===== src/rtl/axi_lite_pkg.sv =====
// Shared AXI4-Lite widths, response codes and FSM state types.
// No logic: types and constants only.
// Imported by the register slave.
package axi_lite_pkg;

  localparam int AXIL_DATA_W = 32;
  localparam int AXIL_ADDR_W = 32;
  localparam int AXIL_STRB_W = AXIL_DATA_W / 8;

  typedef enum logic [1:0] {
    OKAY   = 2'b00,
    SLVERR = 2'b10
  } resp_t;

  typedef enum logic {
    W_IDLE,
    W_RESP
  } wr_state_t;

  typedef enum logic {
    R_IDLE,
    R_DATA
  } rd_state_t;

  // Captured write request, filled independently by the AW and W handshakes.
  typedef struct packed {
    logic [AXIL_ADDR_W-1:0] addr;
    logic [AXIL_DATA_W-1:0] data;
    logic [AXIL_STRB_W-1:0] strb;
  } wr_req_t;

endpackage


===== src/rtl/axi_lite_reg_slave.sv =====
// AXI4-Lite slave exposing NUM_REGS 32-bit registers; RO slots return hw_status.
// Latency: bvalid 1 cycle after the later of AW/W; rvalid right after the AR handshake edge.
// Backpressure: one outstanding txn per direction; ready stays low until B/R is taken.
module axi_lite_reg_slave
  import axi_lite_pkg::*;
#(
  parameter int                     NUM_REGS  = 16,
  parameter logic [AXIL_ADDR_W-1:0] BASE_ADDR = 32'h0,
  parameter logic [NUM_REGS-1:0]    RO_MASK   = '0
) (
  input  logic                            aclk,
  input  logic                            aresetn,
  input  logic [AXIL_ADDR_W-1:0]          awaddr,
  input  logic [2:0]                      awprot,
  input  logic                            awvalid,
  output logic                            awready,
  input  logic [AXIL_DATA_W-1:0]          wdata,
  input  logic [AXIL_STRB_W-1:0]          wstrb,
  input  logic                            wvalid,
  output logic                            wready,
  output logic [1:0]                      bresp,
  output logic                            bvalid,
  input  logic                            bready,
  input  logic [AXIL_ADDR_W-1:0]          araddr,
  input  logic [2:0]                      arprot,
  input  logic                            arvalid,
  output logic                            arready,
  output logic [AXIL_DATA_W-1:0]          rdata,
  output logic [1:0]                      rresp,
  output logic                            rvalid,
  input  logic                            rready,
  output logic [NUM_REGS*AXIL_DATA_W-1:0] reg_q,
  input  logic [NUM_REGS*AXIL_DATA_W-1:0] hw_status,
  output logic [NUM_REGS-1:0]             wr_pulse
);

  localparam int IDX_W = (NUM_REGS > 1) ? $clog2(NUM_REGS) : 1;

  logic [AXIL_DATA_W-1:0] regs     [NUM_REGS];
  logic [AXIL_DATA_W-1:0] status_w [NUM_REGS];

  wr_state_t w_state, w_state_nxt;
  rd_state_t r_state, r_state_nxt;

  logic       rdy_en;
  logic       aw_got, w_got;
  wr_req_t    wr_q;
  resp_t      bresp_q, rresp_q;
  logic [AXIL_DATA_W-1:0] rdata_q;

  logic       aw_hs, w_hs, b_hs, ar_hs, r_hs, commit;
  logic       w_hit, w_ro, r_hit, r_ro;
  logic [IDX_W-1:0] w_idx, r_idx;

  logic unused_prot;
  assign unused_prot = ^{awprot, arprot};

  for (genvar i = 0; i < NUM_REGS; i++) begin : g_flat
    assign reg_q[AXIL_DATA_W*i +: AXIL_DATA_W] = regs[i];
    assign status_w[i] = hw_status[AXIL_DATA_W*i +: AXIL_DATA_W];
  end

  // Word index relative to BASE_ADDR; byte offset bits are dropped by the shift.
  function automatic void decode(input  logic [AXIL_ADDR_W-1:0] addr,
                                 output logic                   hit,
                                 output logic                   ro,
                                 output logic [IDX_W-1:0]       idx);
    logic [AXIL_ADDR_W-1:0] word;
    word = (addr - BASE_ADDR) >> 2;
    hit  = (addr >= BASE_ADDR) && (word < AXIL_ADDR_W'(NUM_REGS));
    idx  = word[IDX_W-1:0];
    ro   = hit && RO_MASK[idx];
  endfunction

  always_comb decode(wr_q.addr, w_hit, w_ro, w_idx);
  always_comb decode(araddr, r_hit, r_ro, r_idx);

  assign aw_hs  = awvalid && awready;
  assign w_hs   = wvalid && wready;
  assign b_hs   = bvalid && bready;
  assign ar_hs  = arvalid && arready;
  assign r_hs   = rvalid && rready;
  assign commit = (w_state == W_IDLE) && aw_got && w_got;

  // ---------------- write FSM ----------------
  always_ff @(posedge aclk or negedge aresetn) begin
    if (!aresetn) w_state <= W_IDLE;
    else          w_state <= w_state_nxt;
  end

  always_comb begin
    w_state_nxt = w_state;
    unique case (w_state)
      W_IDLE: if (aw_got && w_got) w_state_nxt = W_RESP;
      W_RESP: if (b_hs)            w_state_nxt = W_IDLE;
    endcase
  end

  always_comb begin
    awready = 1'b0;
    wready  = 1'b0;
    bvalid  = 1'b0;
    if (w_state == W_IDLE) begin
      awready = rdy_en && !aw_got;
      wready  = rdy_en && !w_got;
    end else begin
      bvalid  = 1'b1;
    end
  end

  assign bresp = bresp_q;

  // ---------------- read FSM ----------------
  always_ff @(posedge aclk or negedge aresetn) begin
    if (!aresetn) r_state <= R_IDLE;
    else          r_state <= r_state_nxt;
  end

  always_comb begin
    r_state_nxt = r_state;
    unique case (r_state)
      R_IDLE: if (ar_hs) r_state_nxt = R_DATA;
      R_DATA: if (r_hs)  r_state_nxt = R_IDLE;
    endcase
  end

  always_comb begin
    arready = rdy_en && (r_state == R_IDLE);
    rvalid  = (r_state == R_DATA);
  end

  assign rdata = rdata_q;
  assign rresp = rresp_q;

  // ---------------- datapath ----------------
  // rdy_en keeps every ready low until the first edge after reset release.
  always_ff @(posedge aclk or negedge aresetn) begin
    if (!aresetn) begin
      rdy_en   <= 1'b0;
      aw_got   <= 1'b0;
      w_got    <= 1'b0;
      wr_q     <= '0;
      bresp_q  <= OKAY;
      wr_pulse <= '0;
      rdata_q  <= '0;
      rresp_q  <= OKAY;
      for (int i = 0; i < NUM_REGS; i++) regs[i] <= '0;
    end else begin
      rdy_en   <= 1'b1;
      wr_pulse <= '0;

      if (aw_hs) begin
        aw_got    <= 1'b1;
        wr_q.addr <= awaddr;
      end
      if (w_hs) begin
        w_got     <= 1'b1;
        wr_q.data <= wdata;
        wr_q.strb <= wstrb;
      end

      if (commit) begin
        if (w_hit && !w_ro) begin
          for (int b = 0; b < AXIL_STRB_W; b++) begin
            if (wr_q.strb[b]) regs[w_idx][8*b +: 8] <= wr_q.data[8*b +: 8];
          end
          wr_pulse[w_idx] <= 1'b1;
          bresp_q         <= OKAY;
        end else begin
          bresp_q         <= SLVERR;
        end
      end

      if (b_hs) begin
        aw_got <= 1'b0;
        w_got  <= 1'b0;
      end

      // Sampled on the handshake edge, so a same-edge write commit is not yet visible.
      if (ar_hs) begin
        if (!r_hit) begin
          rdata_q <= '0;
          rresp_q <= SLVERR;
        end else begin
          rdata_q <= r_ro ? status_w[r_idx] : regs[r_idx];
          rresp_q <= OKAY;
        end
      end
    end
  end

endmodule


===== config.mk =====
export PLATFORM = asap7
export DESIGN_NAME = axi_lite_reg_slave
export DESIGN_NICKNAME = d
export VERILOG_FILES = /design/src/rtl/axi_lite_pkg.sv /design/src/rtl/axi_lite_reg_slave.sv
export SDC_FILE = /design/constraint.sdc
export NUM_CORES = 1
export LEC_CHECK = 0
export CORE_AREA = 1 1 40.1 40.3
export CORNER = TC
export CTS_CLUSTER_SIZE = 40
export DETAILED_ROUTE_END_ITERATION = 16
export DIE_AREA = 0 0 41.1 41.3
export DONT_BUFFER_PORTS = 1
export PLACE_DENSITY = 0.58
export SKIP_LAST_GASP = 1
export SLEW_MARGIN = 15
export SYNTH_ARGS = -nofsm -noshare
export SYNTH_HDL_FRONTEND = slang
export SYNTH_SLANG_ARGS = --single-unit

===== constraint.sdc =====
# times in ps, capacitances in fF
create_clock -name aclk -period 360 [get_ports aclk]
set_input_delay 54 -clock aclk [delete_from_list [all_inputs] [get_ports aclk]]
set_output_delay 54 -clock aclk [all_outputs]
set_load 1 [all_outputs]

==> results.yml <==
finish:
  regArea_um2: 240
  fillers: 7307
  drive_above_1_share_pct: 31.9
  final_cell_mix: "TIEHIx1 (634), DFFASRHQNx1 (633), INVx1 (571)"
  multi_input_area_um2: 209
  diodes: 0
  final_common_cell: "TIEHIx1"
  final_util_pct: 36.9
  fin_nets: 4934
  syn2layout_area_growth_pct: 15.0
run:
  maxCapViolCount: 0
worst_setup_path:
  worstPathMaxFanout: 16
  critPathKind: "reg2reg"
  rrSetupSlack_ps: 5
  endpoint_kind: "register"
  crit_start: "wr_q[42]"
  endpoint: "reg_q[31]"
  crit_path_start_kind: "register"
  worstPathRequired_ps: 429
  crit_arrival_ps: 424
  timing.rr.end: "reg_q[31]"
  reg2reg_from: "wr_q[42]"
  r2r_cells: 7
sta:
  slew_violations: 0
  fmax_ghz: 2.81
  period_minus_slack_ps: 355
  rsz0062_at_grt: "yes"
  tightestPinTransition_ps: 272
  whs_ps: 6.97
  slew_headroom_pct: 14.9
  setup_violations: 0
  fin_crit_sh_pct: 98.7
  hold_violations: 0
  skew_ps: 13.6
clock_network:
  clock_sinks: 633
  clkLatencyLatePin_ps: 103
  numCtsBuffers: 39
  root_buffer: "BUFx8"
  clkTransAtPathRegs_ps: 19
  clock_path_buffers: 3
  cts_tree: "done"
  htreeDepth: 2
floorplanning:
  pin_count: 1194
  fp.dieH_um: 41.3
  placementRows: 145
  die-area_um2: 1700
  die_w_um: 41.1
  core-area_um2: 1530
  start_util_pct: 32.1
placed_design:
  place_hpwl_um: 13500
  gp_congestion: 0.622
  portBuffers: 0
detailed_routing:
  wl_um: 18200
  dr_total_vias: 38600
  viasPerCell: 8.20
  drc_errors: 0
  wl_per_cell_um: 3.88
  drt-initial-drc-count: 927
  dr.pass1.iters: 6
  ant_nets: 0
  wl_m4_um: 3470
  drt-m2-wl_um: 6400
  m3_length_um: 7770
global_routing:
  grt_first_pass_wirelength_um: 24500
  grt_usage_pct: 12.4
  overflow: 0
  grt_pass1_vias: 31800
  grt_max_degree: 181
synthesis:
  synth_warnings: 1
  synth_cell_types: 30
  yosysSeqAreaShare_pct: 48.9
  synth-seq-cells: 633
  netlist_area_um2: 491
  syn_inst: 3470
  postSynthAreaPerCell_um2: 0.141
hold_path:
  min-delay-path-class: "in2reg"
pwr:
  peakVddDrop_v: 0.00526
  p_leak_nw: 424
  power_density_nw_per_um2: 8360
run_status:
  status: "completed"
-- worst max-delay path: stages (launching register included) --
cell and delay, ps:
DFFASRHQNx1 74, BUFx3 29, AND4x2 38, NAND2x1 12, BUFx6f 25, OR5x1 81, AND2x2 37, AOI21x1 12
-- layer usage --
layer / share of wire (%) / up-vias / global-route usage [%]
M4: 19 / 470 / 8.88
M6: 0.12 / 0 / 0
M1: - / 12300 / -
M7: 0 / - / 0
M2: 35 / 22100 / 28.4
M5: 3.1 / 28 / 2.26
M3: 43 / 3644 / 22.1
-- synthesized netlist by cell type --
cell type	number	area share, %
OA211x2	256	6.1
OR2x2	7	0.12
NAND3x1	1	0.033
TIELOx1	1	0.0089
OR4x1	38	0.79
BUFx3	26	0.46
NOR2x1	98	1.7
AND2x2	557	9.9
OA21x2	35	0.73
TIEHIx1	1	0.0089
BUFx6f	3	0.089
INVx1	571	5.1
AND4x2	1	0.024
INVx2	3	0.036
DFFASRHQNx1	633	49
OR3x1	19	0.34
NAND2x1	267	4.8
OAI21x1	1	0.024
AO21x1	65	1.2
NAND2x2	1	0.030
BUFx4f	3	0.071
OR5x1	68	1.6
AOI21x1	515	12
AND4x1	9	0.19
AND5x1	4	0.095
OR5x2	33	0.88
BUFx2	187	2.8
AND3x1	5	0.089
AND2x4	30	0.89
AO32x1	32	0.76
-- power breakdown --
group          internal (mW)  total [mW]  switching, mW
Combinational          0.486        1.47          0.982
Clock                  0.880        1.69          0.812
Sequential              1.38        1.56          0.175
-- through the flow --
stage,std cells,TNS (ps),total power [mW],instance area (um2),setup WS (ps)
2_1_floorplan,4104,0,2.54,518,49.2
3_3_place_gp,4352,-121,2.85,526,-14.8
3_5_place_dp,4352,-148,2.85,526,-12.9
4_1_cts,4696,0,4.69,562,1.96
5_1_grt,4701,-0.799,4.85,564,-0.799
6_report,4701,0,4.72,564,4.70
-- final cells by class --
cell class | instances | share of cell area (%)
tap | 363 | 1.88
clock buffer | 59 | 2.64
clock inverter | 11 | 0.323
tie | 636 | 4.93
timing repair buffer | 383 | 6.22
inverter | 574 | 4.46
multi-input combinational | 2042 | 37.0
sequential | 633 | 42.5
-- worst min path at each step --
stage / slack [ps] / cells after the start / endpoint / from
floorplan: 33 / 0 / aw_got / aresetn
global placement: 33 / 0 / wr_q[19] / aresetn
detailed placement: 33 / 0 / wr_q[19] / aresetn
CTS: 0.2 / 4 / wr_q[8] / wdata[4]
global route: 1 / 2 / rdata[31] / araddr[5]
finish: 7 / 2 / rdata[17] / araddr[5]
-- sequential cells by signal, indices dropped and copies added, names as in the netlist --
| register | flops |
|---|---|
| aw_got | 1 |
| reg_q | 512 |
| rdy_en | 1 |
| bresp | 1 |
| rresp | 1 |
| w_got | 1 |
| wr_q | 66 |
| wr_pulse | 16 |
| rdata | 32 |
| rvalid | 1 |
| w_state | 1 |
-- logic make-up after synthesis --
logic type      count (synthesis)  share of synthesized area, %
simple gates                 1138                          21.5
flops                         633                          48.9
compound gates                904                          21.0
buf+inv                       793                          8.53
other cells                     2                        0.0178
-- what timing repair did --
| item | 4_1_cts | 5_1_grt |
|---|---|---|
| hold buffers | 274 | 0 |
| pin swaps | 0 | 1 |
| setup buffers | 0 | 1 |
| setup endpoints to repair | 50 | 28 |
| resized for setup | 1 | 7 |
| hold endpoints to repair | 194 | 0 |
(Power assumes the default switching activity.)
